This run uses the ASAP7 PDK with modified .lib files. The gates' delay, capacitance and power values were changed, so the results differ from those of the original ASAP7. The other PDK files (.lef, .gds, wire RC) are unchanged.

## src/rtl/risc_pkg.sv

```systemverilog
// rtl/risc_pkg.sv - shared opcode/phase constants for the simple RISC controller
//
// Widths, the fixed 3-bit opcode map and the 8 instruction-cycle phase codes.
// No ports.

package risc_pkg;

    localparam int OPW = 3;
    localparam int PHW = 3;

    localparam logic [OPW-1:0] OP_HLT = 3'd0;
    localparam logic [OPW-1:0] OP_SKZ = 3'd1;
    localparam logic [OPW-1:0] OP_ADD = 3'd2;
    localparam logic [OPW-1:0] OP_AND = 3'd3;
    localparam logic [OPW-1:0] OP_XOR = 3'd4;
    localparam logic [OPW-1:0] OP_LDA = 3'd5;
    localparam logic [OPW-1:0] OP_STO = 3'd6;
    localparam logic [OPW-1:0] OP_JMP = 3'd7;

    localparam logic [PHW-1:0] PH_INST_ADDR  = 3'd0;
    localparam logic [PHW-1:0] PH_INST_FETCH = 3'd1;
    localparam logic [PHW-1:0] PH_INST_LOAD  = 3'd2;
    localparam logic [PHW-1:0] PH_IDLE       = 3'd3;
    localparam logic [PHW-1:0] PH_OP_ADDR    = 3'd4;
    localparam logic [PHW-1:0] PH_OP_FETCH   = 3'd5;
    localparam logic [PHW-1:0] PH_ALU_OP     = 3'd6;
    localparam logic [PHW-1:0] PH_STORE      = 3'd7;

    // Opcodes that read an operand from memory into the accumulator path.
    function automatic logic is_aluop(input logic [OPW-1:0] op);
        return (op == OP_ADD) || (op == OP_AND) || (op == OP_XOR) || (op == OP_LDA);
    endfunction

endpackage

```

## src/rtl/ctrl_phase_counter.sv

```systemverilog
// rtl/ctrl_phase_counter.sv - wrapping instruction-phase counter with enable and hold
//
// Ports:
//   clk   - rising-edge clock
//   rst   - synchronous active-low reset, clears the count
//   ena   - advance enable
//   hold  - freezes the count even when enabled (halt / single-step wait)
//   count - current phase

module ctrl_phase_counter #(
    parameter int PHW = 3
) (
    input  logic           clk,
    input  logic           rst,
    input  logic           ena,
    input  logic           hold,
    output logic [PHW-1:0] count
);

    logic [PHW-1:0] count_q;
    logic [PHW-1:0] count_d;

    always_comb begin
        count_d = count_q;
        if (ena && !hold) begin
            // Natural overflow gives the 7 -> 0 wrap.
            count_d = count_q + 1'b1;
        end
    end

    always_ff @(posedge clk) begin
        if (!rst) begin
            count_q <= '0;
        end else begin
            count_q <= count_d;
        end
    end

    assign count = count_q;

endmodule

```

## src/rtl/risc_controller.sv

```systemverilog
// rtl/risc_controller.sv - 8-phase instruction sequencer for the 8-bit simple RISC core
//
// Ports:
//   clk, rst (sync active-low), ena (advance enable / strobe gate)
//   opcode (IR opcode), zero (ALU zero flag)
//   step (only with SINGLE_STEP_EN: releases the next instruction)
//   sel, rd, wr, ld_ir, ld_ac, ld_pc, inc_pc, data_e, halt - datapath controls
//
// Optional feature macro: SINGLE_STEP_EN

import risc_pkg::*;

module risc_controller #(
    parameter int OPW = 3,
    parameter int PHW = 3
) (
    input  logic           clk,
    input  logic           rst,
    input  logic           ena,
    input  logic [OPW-1:0] opcode,
    input  logic           zero,
`ifdef SINGLE_STEP_EN
    input  logic           step,
`endif
    output logic           sel,
    output logic           rd,
    output logic           wr,
    output logic           ld_ir,
    output logic           ld_ac,
    output logic           ld_pc,
    output logic           inc_pc,
    output logic           data_e,
    output logic           halt
);

    logic [PHW-1:0] phase;
    logic           halted_q;
    logic           halted_d;
    logic           set_halt;
    logic           step_hold;
    logic           hold;
    logic           aluop;

    // HLT is taken on the edge that ends phase 4; the phase must not advance on
    // that same edge, so the set condition also feeds the counter hold.
    assign set_halt = ena && !halted_q && (phase == PH_OP_ADDR) && (opcode == OP_HLT);
    assign halted_d = halted_q | set_halt;

    always_ff @(posedge clk) begin
        if (!rst) begin
            halted_q <= 1'b0;
        end else begin
            halted_q <= halted_d;
        end
    end

`ifdef SINGLE_STEP_EN
    logic wait_q;
    logic wait_d;
    logic wrap;

    assign wrap      = ena && !hold && (phase == PH_STORE);
    // Only phase 0 ever waits; step is don't-care once an instruction is running.
    assign step_hold = wait_q && (phase == PH_INST_ADDR) && !step;

    always_comb begin
        wait_d = wait_q;
        if (wrap) begin
            wait_d = 1'b1;
        end else if (wait_q && (phase == PH_INST_ADDR) && ena && step) begin
            wait_d = 1'b0;
        end
    end

    always_ff @(posedge clk) begin
        if (!rst) begin
            wait_q <= 1'b1;
        end else begin
            wait_q <= wait_d;
        end
    end
`else
    assign step_hold = 1'b0;
`endif

    assign hold = halted_q | set_halt | step_hold;

    ctrl_phase_counter #(
        .PHW (PHW)
    ) u_phase (
        .clk   (clk),
        .rst   (rst),
        .ena   (ena),
        .hold  (hold),
        .count (phase)
    );

    assign aluop = is_aluop(opcode);

    always_comb begin
        sel    = 1'b0;
        rd     = 1'b0;
        wr     = 1'b0;
        ld_ir  = 1'b0;
        ld_ac  = 1'b0;
        ld_pc  = 1'b0;
        inc_pc = 1'b0;
        data_e = 1'b0;
        halt   = 1'b0;

        if (halted_q) begin
            halt = 1'b1;
        end else begin
            case (phase)
                PH_INST_ADDR: begin
                    sel = 1'b1;
                end
                PH_INST_FETCH: begin
                    sel = 1'b1;
                    rd  = 1'b1;
                end
                PH_INST_LOAD, PH_IDLE: begin
                    sel   = 1'b1;
                    rd    = 1'b1;
                    ld_ir = 1'b1;
                end
                PH_OP_ADDR: begin
                    // PC still steps past HLT in the cycle that halts.
                    inc_pc = 1'b1;
                    halt   = (opcode == OP_HLT);
                end
                PH_OP_FETCH: begin
                    rd = aluop;
                end
                PH_ALU_OP: begin
                    rd     = aluop;
                    inc_pc = (opcode == OP_SKZ) && zero;
                    ld_pc  = (opcode == OP_JMP);
                    data_e = (opcode == OP_STO);
                end
                PH_STORE: begin
                    rd     = aluop;
                    ld_ac  = aluop;
                    ld_pc  = (opcode == OP_JMP);
                    wr     = (opcode == OP_STO);
                    data_e = (opcode == OP_STO);
                end
                default: begin
                    sel = 1'b0;
                end
            endcase

            // A stalled cycle must not commit anything; sel/halt are pure status.
            if (!ena) begin
                rd     = 1'b0;
                wr     = 1'b0;
                ld_ir  = 1'b0;
                ld_ac  = 1'b0;
                ld_pc  = 1'b0;
                inc_pc = 1'b0;
                data_e = 1'b0;
            end
        end
    end

endmodule

```

## config.mk

```make
export PLATFORM = asap7
export DESIGN_NAME = risc_controller
export DESIGN_NICKNAME = d
export VERILOG_FILES = /design/src/rtl/risc_pkg.sv /design/src/rtl/ctrl_phase_counter.sv /design/src/rtl/risc_controller.sv
export SDC_FILE = /design/constraint.sdc
export NUM_CORES = 1
export LEC_CHECK = 0
export BUFFER_PORTS_ARGS = -buffer_cell BUFx2_ASAP7_75t_R
export CAP_MARGIN = 20
export CORE_MARGIN = 1.2
export CORE_UTILIZATION = 35
export CORNER = TC
export CTS_CLUSTER_SIZE = 30
export DETAILED_ROUTE_END_ITERATION = 8
export PLACE_DENSITY = 0.67
export SLEW_MARGIN = 5
export SYNTH_ARGS = -nofsm -noshare
export SYNTH_HDL_FRONTEND = slang
export SYNTH_HIERARCHICAL = 1
export SYNTH_MINIMUM_KEEP_SIZE = 0
export SYNTH_SLANG_ARGS = --single-unit
export TC_NLDM_LIB_FILES = /design/modified/asap7sc7p5t_AO_RVT_TT_nldm_211120.lib /design/modified/asap7sc7p5t_INVBUF_RVT_TT_nldm_220122.lib /design/modified/asap7sc7p5t_OA_RVT_TT_nldm_211120.lib /design/modified/asap7sc7p5t_SIMPLE_RVT_TT_nldm_211120.lib /design/modified/asap7sc7p5t_SEQ_RVT_TT_nldm_220123.lib
```

## constraint.sdc

```tcl
# times in ps, capacitances in fF
create_clock -name clk -period 443 [get_ports clk]
set_clock_uncertainty 20 [all_clocks]
set_input_delay 88.6 -clock clk [delete_from_list [all_inputs] [get_ports clk]]
set_output_delay 88.6 -clock clk [all_outputs]
set_load 2 [all_outputs]
```

## asap7_excerpts/config.mk

```make
# From asap7/config.mk (excerpt)
# The design's config.mk overrides what is set with ?=.
export DONT_USE_CELLS          = *x1p*_ASAP7* *xp*_ASAP7*
export DONT_USE_CELLS          += SDF* ICG*
export PLACE_DENSITY ?= 0.60
export MIN_ROUTING_LAYER       ?= M2
export MIN_CLK_ROUTING_LAYER   ?= M4
export MAX_ROUTING_LAYER       ?= M7
```

## asap7_excerpts/tech.lef

```lef
# From asap7/lef/asap7_tech_1x_201209.lef (excerpt)
LAYER M1
  TYPE ROUTING ;
  DIRECTION VERTICAL ;
  PITCH 0.036 ;
  WIDTH 0.018 ;
END M1
LAYER M2
  TYPE ROUTING ;
  DIRECTION HORIZONTAL ;
  WIDTH 0.018 ;
  PITCH 0.045 0.036 ;
END M2
LAYER M3
  TYPE ROUTING ;
  DIRECTION VERTICAL ;
  PITCH 0.036 ;
  WIDTH 0.018 ;
END M3
LAYER M4
  TYPE ROUTING ;
  DIRECTION HORIZONTAL ;
  PITCH 0.048 ;
  WIDTH 0.024 ;
END M4
LAYER M5
  TYPE ROUTING ;
  DIRECTION VERTICAL ;
  PITCH 0.048 ;
  WIDTH 0.024 ;
END M5
LAYER M6
  TYPE ROUTING ;
  DIRECTION HORIZONTAL ;
  PITCH 0.064 ;
  WIDTH 0.032 ;
END M6
LAYER M7
  TYPE ROUTING ;
  DIRECTION VERTICAL ;
  PITCH 0.064 ;
  WIDTH 0.032 ;
  TYPE ROUTING ;
  DIRECTION VERTICAL ;
END M7
# From asap7/lef/asap7sc7p5t_28_R_1x_220121a.lef (excerpt)
SITE asap7sc7p5t
  CLASS CORE ;
  SIZE 0.054 BY 0.270 ;
END asap7sc7p5t
```

## asap7_excerpts/setRC.tcl

```tcl
# From asap7/setRC.tcl (excerpt)
# Resistance in kohm and capacitance in fF, per um of wire. Final timing uses extracted values instead.
set_layer_rc -layer M2 -resistance 4.62311E-02 -capacitance 1.84542E-01
set_layer_rc -layer M3 -resistance 3.63251E-02 -capacitance 1.53955E-01
set_layer_rc -layer M4 -resistance 2.03083E-02 -capacitance 1.89434E-01
set_layer_rc -layer M5 -resistance 1.93005E-02 -capacitance 1.71593E-01
set_layer_rc -layer M6 -resistance 1.18619E-02 -capacitance 1.76146E-01
set_layer_rc -layer M7 -resistance 1.25311E-02 -capacitance 1.47030E-01
set_wire_rc -signal -resistance 3.23151E-02 -capacitance 1.73323E-01
set_wire_rc -clock -resistance 5.13971E-02 -capacitance 1.44549E-01
```

## asap7_excerpts/modified/cells.lib

```liberty
/* Modified .lib (not the original ASAP7 values) */
/* Excerpt of the modified library that the flow read. It holds, for a selection of cell families,
   the type with the most total area after synthesis of the first run. It also covers part of the
   worst setup path after synthesis of the first run. Some of that path's arcs have their delay
   table, with only the index points near the path's slews and loads. The other tables are samples,
   cut to their first index points. All files have the units and conditions of the first. Other
   cells, attributes and tables are omitted. */
/* /design/modified/asap7sc7p5t_AO_RVT_TT_nldm_211120.lib (modified) */
library (asap7sc7p5t_AO_RVT_TT_nldm_211120) {
  delay_model : table_lookup;
  capacitive_load_unit (1,ff);
  leakage_power_unit : "1pW";
  time_unit : "1ps";
  voltage_unit : "1V";
  nom_voltage : 0.7;
  lu_table_template (delay_template_7x7_x1) {
    variable_1 : input_net_transition;
    variable_2 : total_output_net_capacitance;
  }
  cell (AOI21x1_ASAP7_75t_R) {
    area : 0.11664;
    leakage_power () {
      value : 81.2538;
    }
    pin (Y) {
      direction : output;
      function : "(!A1 * !B) + (!A2 * !B)";
      timing () {
        related_pin : "A1";
        timing_sense : negative_unate;
        timing_type : combinational;
        cell_rise (delay_template_7x7_x1) {
          index_1 ("5, 10, 20");
          index_2 ("0.36, 0.72");
          values ( \
            "8.71743, 10.3477", \
            "10.0481, 11.6629", \
            "12.0334, 13.9774" \
          );
        }
      }
    }
    pin (A1) {
      direction : input;
      capacitance : 1.1904;
      rise_capacitance : 1.17575;
      fall_capacitance : 1.1904;
    }
    pin (A2) {
      direction : input;
      capacitance : 1.03072;
      rise_capacitance : 1.03072;
      fall_capacitance : 1.02984;
    }
    pin (B) {
      direction : input;
      capacitance : 1.21378;
      rise_capacitance : 1.21378;
      fall_capacitance : 1.21167;
    }
  }
}
/* /design/modified/asap7sc7p5t_INVBUF_RVT_TT_nldm_220122.lib (modified) */
library (asap7sc7p5t_INVBUF_RVT_TT_nldm_211120) {
  lu_table_template (delay_template_7x7_x1) {
    variable_1 : input_net_transition;
    variable_2 : total_output_net_capacitance;
  }
  power_lut_template (power_template_7x7_x1) {
    variable_1 : input_transition_time;
    variable_2 : total_output_net_capacitance;
  }
  cell (BUFx2_ASAP7_75t_R) {
    area : 0.0729;
    leakage_power () {
      value : 124.148;
    }
    pin (Y) {
      direction : output;
      function : "A";
      internal_power () {
        related_pin : "A";
        rise_power (power_template_7x7_x1) {
          index_1 ("5, 10, 20");
          index_2 ("1.44, 2.88, 5.76");
          values ( \
            "0.189434, 0.198493, 0.206674", \
            "0.185461, 0.193768, 0.203032", \
            "0.177191, 0.182494, 0.188442" \
          );
        }
      }
    }
    pin (A) {
      direction : input;
      capacitance : 0.486194;
      rise_capacitance : 0.486194;
      fall_capacitance : 0.486149;
    }
  }
  cell (BUFx6f_ASAP7_75t_R) {
    area : 0.1458;
    pin (Y) {
      direction : output;
      function : "A";
      timing () {
        related_pin : "A";
        timing_sense : positive_unate;
        timing_type : combinational;
        cell_fall (delay_template_7x7_x1) {
          index_1 ("10, 20, 40");
          index_2 ("2.88, 5.76, 11.52");
          values ( \
            "16.9784, 19.1388, 22.7555", \
            "20.41, 22.5397, 26.1568", \
            "26.1828, 28.4182, 32.161" \
          );
        }
      }
    }
    pin (A) {
      direction : input;
      capacitance : 1.09461;
      rise_capacitance : 1.09354;
      fall_capacitance : 1.09461;
    }
  }
  cell (INVx1_ASAP7_75t_R) {
    area : 0.04374;
    leakage_power () {
      value : 50.1356;
    }
    pin (Y) {
      direction : output;
      function : "!A";
    }
    pin (A) {
      direction : input;
      capacitance : 0.471145;
      rise_capacitance : 0.471145;
      fall_capacitance : 0.470932;
    }
  }
  cell (INVx2_ASAP7_75t_R) {
    area : 0.05832;
    pin (Y) {
      direction : output;
      function : "!A";
      timing () {
        related_pin : "A";
        timing_sense : negative_unate;
        timing_type : combinational;
        cell_fall (delay_template_7x7_x1) {
          index_1 ("20, 40");
          index_2 ("2.88, 5.76");
          values ( \
            "20.8936, 29.1518", \
            "27.8123, 39.0127" \
          );
        }
      }
    }
    pin (A) {
      direction : input;
      capacitance : 0.906536;
      rise_capacitance : 0.906536;
      fall_capacitance : 0.905624;
    }
  }
}
/* /design/modified/asap7sc7p5t_OA_RVT_TT_nldm_211120.lib (modified) */
library (asap7sc7p5t_OA_RVT_TT_nldm_211120) {
  lu_table_template (delay_template_7x7_x1) {
    variable_1 : input_net_transition;
    variable_2 : total_output_net_capacitance;
  }
  power_lut_template (power_template_7x7_x1) {
    variable_1 : input_transition_time;
    variable_2 : total_output_net_capacitance;
  }
  cell (OA21x2_ASAP7_75t_R) {
    area : 0.10206;
    pin (Y) {
      direction : output;
      function : "(A1 * B) + (A2 * B)";
      timing () {
        related_pin : "A2";
        timing_sense : positive_unate;
        timing_type : combinational;
        cell_fall (delay_template_7x7_x1) {
          index_1 ("5, 10");
          index_2 ("1.44, 2.88");
          values ( \
            "35.8619, 41.0764", \
            "37.9203, 43.1517" \
          );
        }
      }
    }
    pin (A1) {
      direction : input;
      capacitance : 0.410466;
      rise_capacitance : 0.404887;
      fall_capacitance : 0.410466;
    }
    pin (A2) {
      direction : input;
      capacitance : 0.432819;
      rise_capacitance : 0.432104;
      fall_capacitance : 0.432819;
    }
    pin (B) {
      direction : input;
      capacitance : 0.423764;
      rise_capacitance : 0.423764;
      fall_capacitance : 0.418182;
    }
  }
  cell (OA31x2_ASAP7_75t_R) {
    area : 0.2187;
    leakage_power () {
      value : 101.295;
    }
    pin (Y) {
      direction : output;
      function : "(A1 * B1) + (A2 * B1) + (A3 * B1)";
      internal_power () {
        related_pin : "B1";
        when : "(!A1 * !A2 * A3)";
        rise_power (power_template_7x7_x1) {
          index_1 ("5, 10, 20");
          index_2 ("1.44, 2.88, 5.76");
          values ( \
            "0.183961, 0.190829, 0.199505", \
            "0.181383, 0.188433, 0.197048", \
            "0.176693, 0.182517, 0.190291" \
          );
        }
      }
    }
    pin (A1) {
      direction : input;
      capacitance : 0.652499;
      rise_capacitance : 0.640517;
      fall_capacitance : 0.652499;
    }
    pin (A2) {
      direction : input;
      capacitance : 0.655875;
      rise_capacitance : 0.645092;
      fall_capacitance : 0.655875;
    }
    pin (A3) {
      direction : input;
      capacitance : 0.787094;
      rise_capacitance : 0.787094;
      fall_capacitance : 0.786006;
    }
    pin (B1) {
      direction : input;
      capacitance : 0.371332;
      rise_capacitance : 0.371332;
      fall_capacitance : 0.365596;
    }
  }
}
/* /design/modified/asap7sc7p5t_SIMPLE_RVT_TT_nldm_211120.lib (modified) */
library (asap7sc7p5t_SIMPLE_RVT_TT_nldm_211120) {
  lu_table_template (delay_template_7x7_x1) {
    variable_1 : input_net_transition;
    variable_2 : total_output_net_capacitance;
  }
  cell (AND4x1_ASAP7_75t_R) {
    area : 0.10206;
    leakage_power () {
      value : 61.7256;
    }
    pin (Y) {
      direction : output;
      function : "(A * B * C * D)";
    }
    pin (A) {
      direction : input;
      capacitance : 0.440019;
      rise_capacitance : 0.439163;
      fall_capacitance : 0.440019;
    }
    pin (B) {
      direction : input;
      capacitance : 0.408866;
      rise_capacitance : 0.408866;
      fall_capacitance : 0.400465;
    }
    pin (C) {
      direction : input;
      capacitance : 0.406485;
      rise_capacitance : 0.406485;
      fall_capacitance : 0.396707;
    }
    pin (D) {
      direction : input;
      capacitance : 0.420156;
      rise_capacitance : 0.420156;
      fall_capacitance : 0.410553;
    }
  }
  cell (AND5x2_ASAP7_75t_R) {
    area : 0.2916;
    pin (Y) {
      direction : output;
      function : "(A * B * C * D * E)";
      timing () {
        related_pin : "E";
        timing_sense : positive_unate;
        timing_type : combinational;
        cell_fall (delay_template_7x7_x1) {
          index_1 ("20, 40, 80");
          index_2 ("5.76, 11.52");
          values ( \
            "48.0105, 59.8169", \
            "56.9074, 68.8044", \
            "71.7999, 83.5708" \
          );
        }
      }
    }
    pin (A) {
      direction : input;
      capacitance : 0.738087;
      rise_capacitance : 0.733754;
      fall_capacitance : 0.738087;
    }
    pin (B) {
      direction : input;
      capacitance : 0.702239;
      rise_capacitance : 0.702239;
      fall_capacitance : 0.676975;
    }
    pin (C) {
      direction : input;
      capacitance : 0.723585;
      rise_capacitance : 0.723585;
      fall_capacitance : 0.697835;
    }
    pin (D) {
      direction : input;
      capacitance : 0.701237;
      rise_capacitance : 0.701237;
      fall_capacitance : 0.670943;
    }
    pin (E) {
      direction : input;
      capacitance : 0.691851;
      rise_capacitance : 0.691851;
      fall_capacitance : 0.662743;
    }
  }
  cell (NAND2x1_ASAP7_75t_R) {
    area : 0.08748;
    leakage_power () {
      value : 72.076;
    }
    pin (Y) {
      direction : output;
      function : "(!A) + (!B)";
      timing () {
        related_pin : "B";
        timing_sense : negative_unate;
        timing_type : combinational;
        cell_rise (delay_template_7x7_x1) {
          index_1 ("20, 40");
          index_2 ("1.44, 2.88");
          values ( \
            "17.2833, 23.331", \
            "23.1877, 30.7828" \
          );
        }
      }
    }
    pin (A) {
      direction : input;
      capacitance : 0.821852;
      rise_capacitance : 0.821852;
      fall_capacitance : 0.791796;
    }
    pin (B) {
      direction : input;
      capacitance : 0.821975;
      rise_capacitance : 0.82074;
      fall_capacitance : 0.821975;
    }
  }
  cell (OR4x1_ASAP7_75t_R) {
    area : 0.10206;
    leakage_power () {
      value : 47.9665;
    }
    pin (Y) {
      direction : output;
      function : "(A) + (B) + (C) + (D)";
      timing () {
        related_pin : "A";
        timing_sense : positive_unate;
        timing_type : combinational;
        cell_fall (delay_template_7x7_x1) {
          index_1 ("10, 20, 40, 80");
          index_2 ("0.72, 1.44");
          values ( \
            "39.0533, 43.9369", \
            "41.8495, 46.744", \
            "48.7286, 53.5884", \
            "59.2114, 64.2054" \
          );
        }
      }
    }
    pin (A) {
      direction : input;
      capacitance : 0.584252;
      rise_capacitance : 0.584252;
      fall_capacitance : 0.580648;
    }
    pin (B) {
      direction : input;
      capacitance : 0.540818;
      rise_capacitance : 0.530253;
      fall_capacitance : 0.540818;
    }
    pin (C) {
      direction : input;
      capacitance : 0.536821;
      rise_capacitance : 0.526288;
      fall_capacitance : 0.536821;
    }
    pin (D) {
      direction : input;
      capacitance : 0.555887;
      rise_capacitance : 0.543696;
      fall_capacitance : 0.555887;
    }
  }
  cell (XOR2x2_ASAP7_75t_R) {
    area : 0.16038;
    leakage_power () {
      value : 150.756;
    }
    pin (Y) {
      direction : output;
      function : "(A * !B) + (!A * B)";
      timing () {
        related_pin : "A";
        timing_sense : positive_unate;
        timing_type : combinational;
        when : "!B";
        cell_rise (delay_template_7x7_x1) {
          index_1 ("5, 10");
          index_2 ("1.44, 2.88, 5.76");
          values ( \
            "26.8769, 31.4351, 39.2471", \
            "28.2844, 32.8394, 40.6513" \
          );
        }
      }
    }
    pin (A) {
      direction : input;
      capacitance : 0.893212;
      rise_capacitance : 0.813973;
      fall_capacitance : 0.893212;
    }
    pin (B) {
      direction : input;
      capacitance : 0.94287;
      rise_capacitance : 0.94287;
      fall_capacitance : 0.935407;
    }
  }
}
/* /design/modified/asap7sc7p5t_SEQ_RVT_TT_nldm_220123.lib (modified) */
library (asap7sc7p5t_SEQ_RVT_TT_nldm_220123) {
  lu_table_template (delay_template_7x7) {
    variable_1 : input_net_transition;
    variable_2 : total_output_net_capacitance;
  }
  power_lut_template (passive_power_template_7x1) {
    variable_1 : input_transition_time;
  }
  cell (DFFHQNx1_ASAP7_75t_R) {
    area : 0.2916;
    leakage_power () {
      value : 245.819;
    }
    pin (QN) {
      direction : output;
      function : "IQN";
      timing () {
        related_pin : "CLK";
        timing_sense : non_unate;
        timing_type : rising_edge;
        cell_rise (delay_template_7x7) {
          index_1 ("5, 10");
          index_2 ("0.72, 1.44");
          values ( \
            "64.7021, 71.4267", \
            "67.0836, 73.8158" \
          );
        }
      }
    }
    pin (CLK) {
      direction : input;
      capacitance : 0.365547;
      rise_capacitance : 0.36534;
      fall_capacitance : 0.365547;
      internal_power () {
        when : "(!D * !QN)";
        fall_power (passive_power_template_7x1) {
          index_1 ("5, 10, 20");
          values ( \
            "0.659913, 0.655966, 0.649182" \
          );
        }
      }
    }
    pin (D) {
      direction : input;
      capacitance : 0.430293;
      rise_capacitance : 0.430293;
      fall_capacitance : 0.427894;
    }
    ff (IQN,IQNN) {
      clocked_on : "CLK";
      next_state : "!D";
    }
  }
}
```

(results with the modified .lib)
### Yosys cells after proc, flatten, opt, wreduce, memory -nomap -nowiden

Index checks and enable logic that the tools add are counted.

| cells by class | value |
|---|---|
| bitwise operators | 1 |
| $lt $le $gt $ge | 0 |
| shift operators | 0 |
| add/sub/neg operators | 1 |
| equal/unequal tests | 14 |
| reduce and logical (&&, ||, !) cells | 17 |
| divide/modulo/power cells | 0 |
| multipliers | 0 |
| mux-type cells | 25 |

Operator list:

| cell | count |
|---|---|
| 3-bit equality test, second input constant | 8 |
| 1-bit two-way mux | 23 |
| 3-bit by 2-bit equality test with 1-bit output, second input constant | 4 |
| 3-bit by 1-bit equality test with 1-bit output, second input constant | 2 |
| 3-bit zero test | 2 |
| 3-bit OR reduction | 2 |
| 1-bit logical AND | 5 |
| 1-bit case mux with 2 select lines | 2 |
| 2-bit OR reduction | 2 |
| 4-bit OR reduction | 1 |
| 3-bit by 1-bit adder with 3-bit output, second input constant | 1 |
| 1-bit logical OR | 3 |
| 1-bit zero test | 2 |
| 1-bit OR | 1 |

| storage, ports and cells | value |
|---|---|
| memory bits (writable) | 0 |
| output and inout bits | 9 |
| input bits | 7 |
| logic and storage cells | 60 |
| bits in latches | 0 |
| ROM bits | 0 |
| register bits | 4 |
| memories kept | 0 |

### Logic depth before layout (Yosys ltp)

Gate-level depths: netlist of the first run.

| logic depth | value |
|---|---|
| word-level depth | 7 |
| depth in mapped cells | 8 |
| gate-level depth less buffers | 7 |

### Hierarchy

Netlist of the first run, hierarchy kept.

By module, submodules not included:

| module | cells each | area an instance (µm²) | instances |
|---|---|---|---|
| risc_controller | 32 | 3.149 | 1 |
| ctrl_phase_counter | 21 | 2.829 | 1 |

### Least setup slack after synthesis of the first run

Ideal clock, no wire load.

| timing path | value |
|---|---|
| kind | flip-flop to flip-flop |
| start | register u_phase.count_q[1], in the netlist u_phase/count[1] |
| end | register u_phase.count_q[2], in the netlist u_phase/count[2] |
| cell stages (with the launch flop) | 9 |
| setup time | 6.6 ps |
| data required time | 416.4 ps |
| slack | 70.7 ps |
| arrival | 345.7 ps |
| buffers on the path | 1 |
| period minus slack after synthesis | 372.3 ps |
| cell sequence | DFFHQNx1 INVx2 OR4x1 OR4x1 NAND2x1 INVx1 AND5x2 OA21x2 BUFx6f |

| between the ends | value |
|---|---|
| longest elaborated chain between the ends | 6 |

Ends and longest elaborated chain:

| item | line | RTL |
|---|---|---|
| start, declared | ctrl_phase_counter.sv:20 | `logic [PHW-1:0] count_q;` |
| start signal, assigned | ctrl_phase_counter.sv:35 | `count_q <= count_d;` |
| 3-bit equality test | risc_controller.sv:46 | `assign set_halt = ena && !halted_q && (phase == PH_OP_ADDR) && (opcode == OP_HLT);` |
| 1-bit logical AND (2 in series) | risc_controller.sv:46 |  |
| 1-bit OR | - |  |
| net halted_d | risc_controller.sv:38 | `logic halted_d;` |
| 1-bit zero test | ctrl_phase_counter.sv:25 | `if (ena && !hold) begin` |
| 1-bit logical AND | ctrl_phase_counter.sv:25 |  |

The timed path passes the listed nets, and every way through them passes these cells.
A chain may end at the register's enable or synchronous reset.

### Worst setup path after layout of the first run

| timing path | value |
|---|---|
| start | register u_phase.count_q[1], in the netlist u_phase/count[1] |
| end | output wr |

| between the ends | value |
|---|---|
| longest elaborated chain between the ends | 4 |

Ends and longest elaborated chain:

| item | line | RTL |
|---|---|---|
| 3-bit equality test | risc_controller.sv:114 | `case (phase)` |
| 1-bit two-way mux | risc_controller.sv:114 |  |
| 1-bit two-way mux | risc_controller.sv:154 | `if (!ena) begin` |
| 1-bit two-way mux | risc_controller.sv:111 | `if (halted_q) begin` |
| end, declared | risc_controller.sv:27 | `output logic wr,` |

Every way passes these cells.

### The excerpt's cells in the synthesized netlist of the first run

Instances and area:

| cell | count | area (µm²) |
|---|---|---|
| DFFHQNx1 | 4 | 1.166 |
| BUFx2 | 6 | 0.437 |
| BUFx6f | 3 | 0.437 |
| OA31x2 | 2 | 0.437 |
| AND4x1 | 4 | 0.408 |
| OR4x1 | 4 | 0.408 |
| INVx1 | 7 | 0.306 |
| OA21x2 | 3 | 0.306 |
| AND5x2 | 1 | 0.292 |
| AOI21x1 | 2 | 0.233 |
| INVx2 | 3 | 0.175 |
| NAND2x1 | 2 | 0.175 |
| XOR2x2 | 1 | 0.160 |
| types not in the excerpt (8) | 11 | 1.035 |
| total | 53 | 5.978 |

### Slew, load and delay along the worst setup path after synthesis of the first run

Ideal clock, no wire load.

| start of the path | value |
|---|---|
| kind | flip-flop to flip-flop |
| clock arrival at the launching flip-flop | 0.0 ps |

Arcs:

| cell | timing arc | edges | input transition (ps) | fanout | load (fF) | arc delay (ps) | output arrival (ps) |
|---|---|---|---|---|---|---|---|
| DFFHQNx1 | CLK -> QN | rise -> rise | 0.0 | 2 | 1.42 | 68.8 | 68.8 |
| INVx2 | A -> Y | rise -> fall | 33.9 | 7 | 4.04 | 29.9 | 98.7 |
| OR4x1 | A -> Y | fall -> fall | 33.7 | 2 | 1.10 | 49.1 | 147.8 |
| OR4x1 | D -> Y | fall -> fall | 20.3 | 2 | 1.85 | 54.7 | 202.5 |
| NAND2x1 | B -> Y | fall -> rise | 26.6 | 4 | 2.29 | 23.1 | 225.6 |
| INVx1 | A -> Y | rise -> fall | 28.0 | 3 | 1.67 | 25.9 | 251.5 |
| AND5x2 | E -> Y | fall -> fall | 28.7 | 1 | 0.43 | 40.9 | 292.4 |
| OA21x2 | A2 -> Y | fall -> fall | 9.2 | 1 | 1.09 | 36.3 | 328.7 |
| BUFx6f | A -> Y | fall -> fall | 15.4 | 1 | 0.43 | 17.0 | 345.7 |

| end of the path | value |
|---|---|
| arrival | 345.7 ps |
| data required time | 416.4 ps |
| slack | 70.7 ps |

(results with the modified .lib)
==> impl_metrics.toml, run 1 <==
[yosys]
synth_comb_area_leader = "simple AND/OR/NAND/NOR gates"
netlist_instances = 53
synth_area_per_cell_sq_um = 0.1128
synth_compound_area_share_pct = 19.76
ys_ff_latch = 4
yosys.area.top_type = "DFFHQNx1"
synth_fa_ha_area_share_pct = 0
seq_area_frac_synth_pct = 19.51
yosys.cell_types.count = 21
synth_top_area_share_pct = 19.51
synthSimpleGateAreaFrac_pct = 34.15
synth-xor-area-share_pct = 2.683
syn_nets = 60
syn_area_sq_um = 5.978
ys_warn_count = 33
synth.area.top_cells = "DFFHQNx1 20%, BUFx2 7.3%, BUFx6f 7.3%"

[clock_network]
clockBufferDepth = 2
cts_tree = "done"
cts-hold-fix-buffers = 0
clock-sinks = 4
clk_latency_ps = 32
cts_setup_buffers = 0
postCtsResizedCells = 0
root_buffer = "BUFx2"
h-tree-depth = 1
cts.clk_slew.worst_paths_ps = 8
numCtsBuffers = 3

[routing]
vias = 441
drc = 0
wire_per_inst_um = 1.078
drt_wl_total_um = 97
postRouteAntennaNets = 0
first_pass_iters = 2
drt-initial-drc-count = 7
viasPerCell = 4.900

[cells_and_area]
fillCellCount = 91
nNetsFinal = 71
drive_gt1_share_pct = 53.23
n_antenna_cell = 0
layout_commonest_cell = "BUFx2"
syn_to_final_growth_pct = 20.97
final_cell_mix = "18 x BUFx2, 7 x INVx1, 4 x OR4x1, 4 x AND4x1, 4 x DFFHQNx1"

[floorplanning]
ios = 16
die_area_sq_um = 42.67
start_util_pct = 39.05
die_w_um = 6.532
core_sq_um = 15.31
die_h_um = 6.532
rows = 14

[power_and_ir_drop]
p_switching_uw = 7.217
internal-power_uw = 23.80
p_seq_share_pct = 43.7
ir_drop_uv = 943.9
p_comb_share_pct = 20.5
power_frac_clock_pct = 35.8
leakage_uw = 0.005015
power_density_nw_per_um2 = 4290
sw_frac_of_total_pct = 23.26

[global_route]
first_global_vias = 433
grt_use_total_pct = 3.068
grt_pass1_wl_um = 161
grt_max_degree = 10
grt_overflow = 0

[hold_path]
hold_class = "in -> reg"

[place]
dpl.hpwl_um = 83.50
gp_congestion = 0.4541
numPortBuffers = 15

[setup_path]
critPathCaptureType = "output pin"
cp_max_fo = 7
reg2reg_setup_slack_ps = 61
crit_required_ps = 334
cp.arrival_ps = 277
start_kind = "flop"
worst-setup-path-type = "reg -> out"

[sta]
hold_viol_final = 0
period_minus_slack_ps = 385.7
fin_crit_sh_pct = 87.06
max_freq_ghz = 2.593
maxSlewViolCount = 0
relSlewSlack_pct = 73.91
fin_tns_setup_ps = 0
grt_setup_unrepaired = "false"
hold_ws_ps = 55.41
setup_viol = 0
worst_pin_slew_ps = 83.50

[run_status]
status = "finished clean"

[job]
cap_violations = 0
[power by group through the flow]
stage                     logic, uW  clock network (uW)  registers, uW
after floorplan                4.95                   0           13.7
after global placement         6.39                   0           13.8
after detailed placement       6.43                   0           13.8
after CTS                      6.44                11.3           13.6
after global routing           6.78                12.1           13.6
final                          6.37                11.1           13.6
[kinds of logic after synthesis]
group                     count (synthesis)
buffers and inverters                    20
and+or+nand+nor                          19
AOI/OAI and AO/OA                         9
DFF                                       4
xor gates and xnor gates                  1
[layer usage]
metal	share of wire (%)	up-vias	track usage [%]	wire length [um]
M6	0	0	0	0
M7	0	-	0	0
M2	38	213	6.223	37
M1	-	193	-	-
M5	10	0	3.282	10
M4	5.2	13	0.7992	5
M3	44	22	5.019	43
[final timing paths]
check,startpoint,depth (start not counted),end
max,u_phase/count[1],5,wr
min,rst,2,u_phase/count[0]
min reg2reg,halted_q,1,halted_q
max reg2reg,u_phase/count[1],7,u_phase/count[2]
[state kept, by name, summed over array words and instances (netlist names)]
name           flops
halted_q           1
u_phase/count      3
[cell usage after synthesis (all sizes together)]
library cell,number
AND2,2
AND3,3
AND4,4
AND5,1
AO21,1
AOI21,2
BUF,9
DFFHQN,4
INV,11
NAND2,2
OA21,3
OA211,1
OA31,2
OR2,1
OR3,2
OR4,4
XOR2,1
[layout make-up]
type	count	area [sq um]	share of cell area, %
sequential	4	1.166	16.13
inverter	11	0.5540	7.661
tap	28	0.8165	11.29
clock buffer	3	0.2187	3.024
timing repair buffer	15	1.094	15.12
multi-input combinational	29	3.383	46.77
[critical path, cell delays in order, from the launching register on]
cell      delay, ps
DFFHQNx1         72
INVx2            38
AND4x1           48
AND4x1           42
AND2x4           25
BUFx2            19
[metrics by stage]
step | instance area [sq um] | worst slack, ps | util, % | std cells | total power [uW]
floorplan | 5.978 | 70.69 | - | 53 | 18.68
global placement | 7.013 | 65.39 | 45.81 | 87 | 20.19
detailed placement | 7.013 | 61.04 | 45.81 | 87 | 20.22
CTS | 7.232 | 55.29 | 47.24 | 90 | 31.29
global route | 7.232 | 41.41 | 47.24 | 90 | 32.44
finish | 7.232 | 57.32 | 47.24 | 90 | 31.02
Power figures use the tool's default switching activity.
==> run 2: changes to the inputs <==
- clock period: 443 -> 430 ps (I/O delays scaled with it)
(results with the modified .lib)
==> run 2 against run 1 <==
Compared with the run above: sequential power up 3%; flip-flop and latch count stayed put; total power increased by 5.7%; first-iteration DRC count unchanged; highest routed layer unchanged; core utilization up 0.57 points; worst hold slack got worse by 3.4 ps; final cell count rose by 1.1%.
==> impl_metrics.toml, run 2 (same netlist as run 1, synthesis figures left out) <==
[cells_and_area]
n_antenna_cell = 0
final_cell_mix = "18 x BUFx2, 7 x INVx1, 4 x OR4x1, 4 x AND4x1, 4 x DFFHQNx1"
largest_register_ffs = 3
nNetsFinal = 72
syn_to_final_growth_pct = 22.43
layout_commonest_cell = "BUFx2"
fillCellCount = 91
drive_gt1_share_pct = 53.97

[setup_path]
reg2reg_setup_slack_ps = 69
crit_required_ps = 324
reg2reg_to = "u_phase/count[2]"
reg2reg_from = "u_phase/count[1]"
crit_family = "simple AND/OR/NAND/NOR gates"
worst-path-buf-inv = 3
cp_max_fo = 6
worst-setup-path-type = "reg -> out"
cp.arrival_ps = 281
crit_top_cell = "AND4x1"
ff2ff_path_depth = 7
cp_slowest_cell = "DFFHQNx1"
critPathMaxStageDelay_ps = 74
crit_chain = "INVx2 -> BUFx3 -> AND4x1 -> AND4x1 -> AND2x4 -> BUFx2"
critPathCaptureType = "output pin"
start_kind = "flop"

[power_and_ir_drop]
leakage_uw = 0.005161
power_frac_clock_pct = 36.5
p_comb_share_pct = 20.9
p_seq_share_pct = 42.6
ir_drop_uv = 1414
power_density_nw_per_um2 = 4482
sw_frac_of_total_pct = 24.53
p_switching_uw = 8.048
internal-power_uw = 24.75

[routing]
drc = 0
first_pass_iters = 2
postRouteAntennaNets = 0
drt_wl_total_um = 101
vias = 459
wire_per_inst_um = 1.110
drt-initial-drc-count = 7
viasPerCell = 5.044

[floorplanning]
die_h_um = 6.532
rows = 14
core_sq_um = 15.31
start_util_pct = 39.05
die_area_sq_um = 42.67
die_w_um = 6.532
ios = 16

[sta]
max_freq_ghz = 2.581
hold_ws_ps = 51.98
setup_viol = 0
fin_crit_sh_pct = 90.11
maxSlewViolCount = 0
grt_setup_unrepaired = "false"
relSlewSlack_pct = 73.45
hold_viol_final = 0
worst_pin_slew_ps = 84.95
fin_tns_setup_ps = 0
period_minus_slack_ps = 387.5

[clock_network]
postCtsResizedCells = 0
numCtsBuffers = 3
cts.clk_slew.worst_paths_ps = 10
clock-sinks = 4
clk_latency_ps = 33
h-tree-depth = 1
cts-hold-fix-buffers = 0
cts_tree = "done"
root_buffer = "BUFx2"
clockBufferDepth = 2
cts_setup_buffers = 0

[hold_path]
min_from = "rst"
hold_end = "u_phase/count[0]"
hold_class = "in -> reg"
min_path_cells = 2

[place]
dpl.hpwl_um = 86.30
gp_congestion = 0.4540
numPortBuffers = 15

[job]
cap_violations = 0

[global_route]
grt_max_degree = 10
grt_pass1_wl_um = 165
grt_overflow = 0
grt_use_total_pct = 3.292
first_global_vias = 456

[run_status]
status = "finished clean"
[run 2: layout make-up]
cell class / instances / area, sq um / area share (%)
Sequential cell: 4 / 1.166 / 15.94
Clock buffer: 3 / 0.2187 / 2.988
Tap cell: 28 / 0.8165 / 11.16
Inverter: 11 / 0.5540 / 7.570
Multi-Input combinational cell: 29 / 3.383 / 46.22
Timing Repair Buffer: 16 / 1.181 / 16.14
[run 2: worst reg2reg max path: stages, from the launching register on]
cell,delay [ps]
DFFHQNx1,76
INVx2,19
OR4x1,46
OR4x1,56
NAND2x1,25
INVx1,33
AND5x2,45
OA21x2,34
[run 2: metal layers]
metal / wire length, um / vias to the layer above / global-route usage [%]
M1: - / 195 / -
M2: 40 / 227 / 5.867
M3: 41 / 26 / 5.475
M4: 9 / 11 / 2.597
M5: 9 / 0 / 2.564
M6: 0 / 0 / 0
M7: 0 / - / 0
[run 2: worst max path at each step]
stage / end / startpoint / depth (start not counted) / slack, ps
after floorplan: u_phase/count[2] / u_phase/count[1] / 8 / 58
after global placement: u_phase/count[2] / opcode[2] / 7 / 54
after detailed placement: u_phase/count[2] / opcode[2] / 7 / 51
after CTS: wr / u_phase/count[1] / 6 / 42
after global routing: wr / u_phase/count[1] / 6 / 33
final: wr / u_phase/count[1] / 6 / 43
[run 2: power by group through the flow]
stage,registers (uW),clock network [uW],logic (uW)
after floorplan,14.2,0,5.09
after global placement,14.2,0,6.86
after detailed placement,14.2,0,6.90
after CTS,14.0,12.0,6.91
after global routing,14.0,12.8,7.27
final,14.0,12.0,6.85
[run 2: stage by stage]
| stage | power [uW] | area (sq um) | setup WS, ps | std cells | utilization [%] |
|---|---|---|---|---|---|
| 2_1_floorplan | 19.25 | 5.978 | 57.69 | 53 | - |
| 3_3_place_gp | 21.07 | 7.100 | 53.80 | 88 | 46.38 |
| 3_5_place_dp | 21.12 | 7.100 | 50.86 | 88 | 46.38 |
| 4_1_cts | 32.92 | 7.319 | 42.01 | 91 | 47.81 |
| 5_1_grt | 34.05 | 7.319 | 32.71 | 91 | 47.81 |
| 6_report | 32.81 | 7.319 | 42.53 | 91 | 47.81 |
==> run 3: changes to the inputs <==
- ABC_AREA: unset -> 1
- PLACE_DENSITY: 0.67 -> 0.66
(results with the modified .lib)
==> run 3 against run 2 <==
Compared with the run above: register-to-register slack better by 8 ps; via count increased by 9.2%; final area up 20%; largest power group unchanged; largest cell class unchanged; total power increased by 7.5%; worst setup slack lost 1.5 ps; core utilization fell by 2.1 points; critical path depth unchanged; sequential share of layout area shrank 2.6 points; critical endpoint unchanged; combinational power is 35% higher; flip-flop and latch count stayed put.
==> impl_metrics.toml, run 3 <==
[run_status]
status = "finished clean"

[sta]
max_freq_ghz = 2.571
hold_viol_final = 0
worst_pin_slew_ps = 81.90
setup_ws_ps = 41.06
maxSlewViolCount = 0
fin_crit_sh_pct = 90.45
period_minus_slack_ps = 388.9
fin_tns_setup_ps = 0
relSlewSlack_pct = 74.41
setup_viol = 0
grt_setup_unrepaired = "false"

[floorplanning]
die_h_um = 6.880
die_area_sq_um = 47.33
ios = 16
core_sq_um = 19.13
rows = 16
die_w_um = 6.880
start_util_pct = 36.74

[clock_network]
cts_setup_buffers = 0
clockBufferDepth = 2
cts.clk_slew.worst_paths_ps = 9
root_buffer = "BUFx2"
clk_latency_ps = 32
clock-sinks = 4
cts_tree = "done"
h-tree-depth = 1
postCtsResizedCells = 0
numCtsBuffers = 3
cts-hold-fix-buffers = 0

[yosys]
synthTopCellsByCount = "6 x INVx1, 6 x NAND2x1, 5 x AND3x1, 5 x AO21x1"
synth_top_area_share_pct = 16.60
yosys.cell_types.count = 23
seq_area_frac_synth_pct = 16.60
syn_nets = 69
netlist_instances = 62
synth.area.top_cells = "DFFHQNx1 17%, NAND3x2 8.3%, NAND2x1 7.5%"
synthArstFlopShare_pct = 0
ys_warn_count = 33
syn_area_sq_um = 7.028
ys_ff_latch = 4
synth_top_flop_cell = "DFFHQNx1"
yosys.area.top_type = "DFFHQNx1"
synth_area_per_cell_sq_um = 0.1134

[global_route]
grt_overflow = 0
grt_pass1_wl_um = 189
grt_use_total_pct = 3.062
first_global_vias = 502
grt_max_degree = 8

[place]
numPortBuffers = 15
placed_cell_area_sq_um = 8.529
gp_congestion = 0.4566
dpl.hpwl_um = 98.30
place_ws_ps = 72.23

[cells_and_area]
syn_to_final_growth_pct = 24.47
final_design_area_no_fill_sq_um = 8.748
fillCellCount = 123
multi_input_area_sq_um = 4.461
n_antenna_cell = 0
largest_register_ffs = 3
nNetsFinal = 83
regArea_sq_um = 1.166
layout_commonest_cell = "BUFx2"
final_cell_mix = "18 x BUFx2, 6 x INVx1, 6 x NAND2x1, 5 x AO21x1, 5 x AND3x1"
drive_gt1_share_pct = 50.00

[hold_path]
hold_class = "in -> reg"

[setup_path]
crit_required_ps = 324
start_kind = "flop"
cp.arrival_ps = 283
worst-setup-path-type = "reg -> out"
cp_max_fo = 4
critPathCaptureType = "output pin"
reg2reg_setup_slack_ps = 77

[job]
cap_violations = 0

[routing]
vias = 501
wire_per_inst_um = 1.009
viasPerCell = 4.726
drt_wl_total_um = 107
drt-initial-drc-count = 0
first_pass_iters = 1
postRouteAntennaNets = 0
drc = 0

[power_and_ir_drop]
power_density_nw_per_um2 = 4032
leakage_uw = 0.006541
ir_drop_uv = 687.1
==> run 3: cell types whose count changed after synthesis, sizes merged, moves of 4 or more <==
cell,change
AO21,+4
NOR2,+5
NAND3,+5
NAND2,+4
AND4,-4
OR4,-4
==> run 3: path summary, 6_finish.rpt <==
kind | startpoint | end | depth (start not counted)
setup / recovery | u_phase/count[1] | wr | 6
hold / removal | rst | u_phase/count[0] | 2
setup reg to reg | u_phase/count[0] | u_phase/count[1] | 10
hold reg to reg | halted_q | halted_q | 1
==> run 3: where the power goes <==
group | leakage, uW | total [uW] | internal (uW) | switching (uW)
combinational | 0.00540 | 9.28 | 4.10 | 5.18
sequential | 0.000951 | 14.4 | 13.7 | 0.788
clock | 0.000186 | 11.5 | 7.63 | 3.92
==> run 3: critical path: stages, from the launching register on <==
cell and delay [ps]:
DFFHQNx1 92, INVx3 29, INVx3 31, NOR2x2 32, NAND3x2 24, NOR2x2 16, BUFx2 25
==> run 3: kinds of logic after synthesis <==
group | after synthesis | share of synthesized area [%]
AOI/OAI and AO/OA | 10 | 14.32
xor gates and xnor gates | 1 | 2.282
buffers and inverters | 20 | 19.92
DFF | 4 | 16.60
and+or+nand+nor | 27 | 46.89
==> run 3: metal layers <==
layer  routed length (um)  GRT usage [%]  share of wire, %  up-vias
M4                      5          1.028               4.7       15
M1                      -              -                 -      209
M5                     10          2.814               9.3        0
M3                     50          5.388                47       22
M2                     41          5.984                38      255
M6                      0              0                 0        0
M7                      0              0                 0        -
==> run 3: cell type report <==
class	instances	area share, %
inverters	14	10.00
well taps	32	10.67
multi-input cells	38	51.00
repair buffers	15	12.50
clock buffers	3	2.500
flip-flops and latches	4	13.33
==> run 3: per-stage QoR <==
stage                     cells  hold slack, ps  utilization [%]  power (uW)
after floorplan              62           65.89                -       22.30
after global placement      103           70.08            44.59       23.92
after detailed placement    103           70.54            44.59       24.02
after CTS                   106           50.90            45.73       35.42
after global routing        106           49.97            45.73       36.83
final                       106           51.18            45.73       35.27
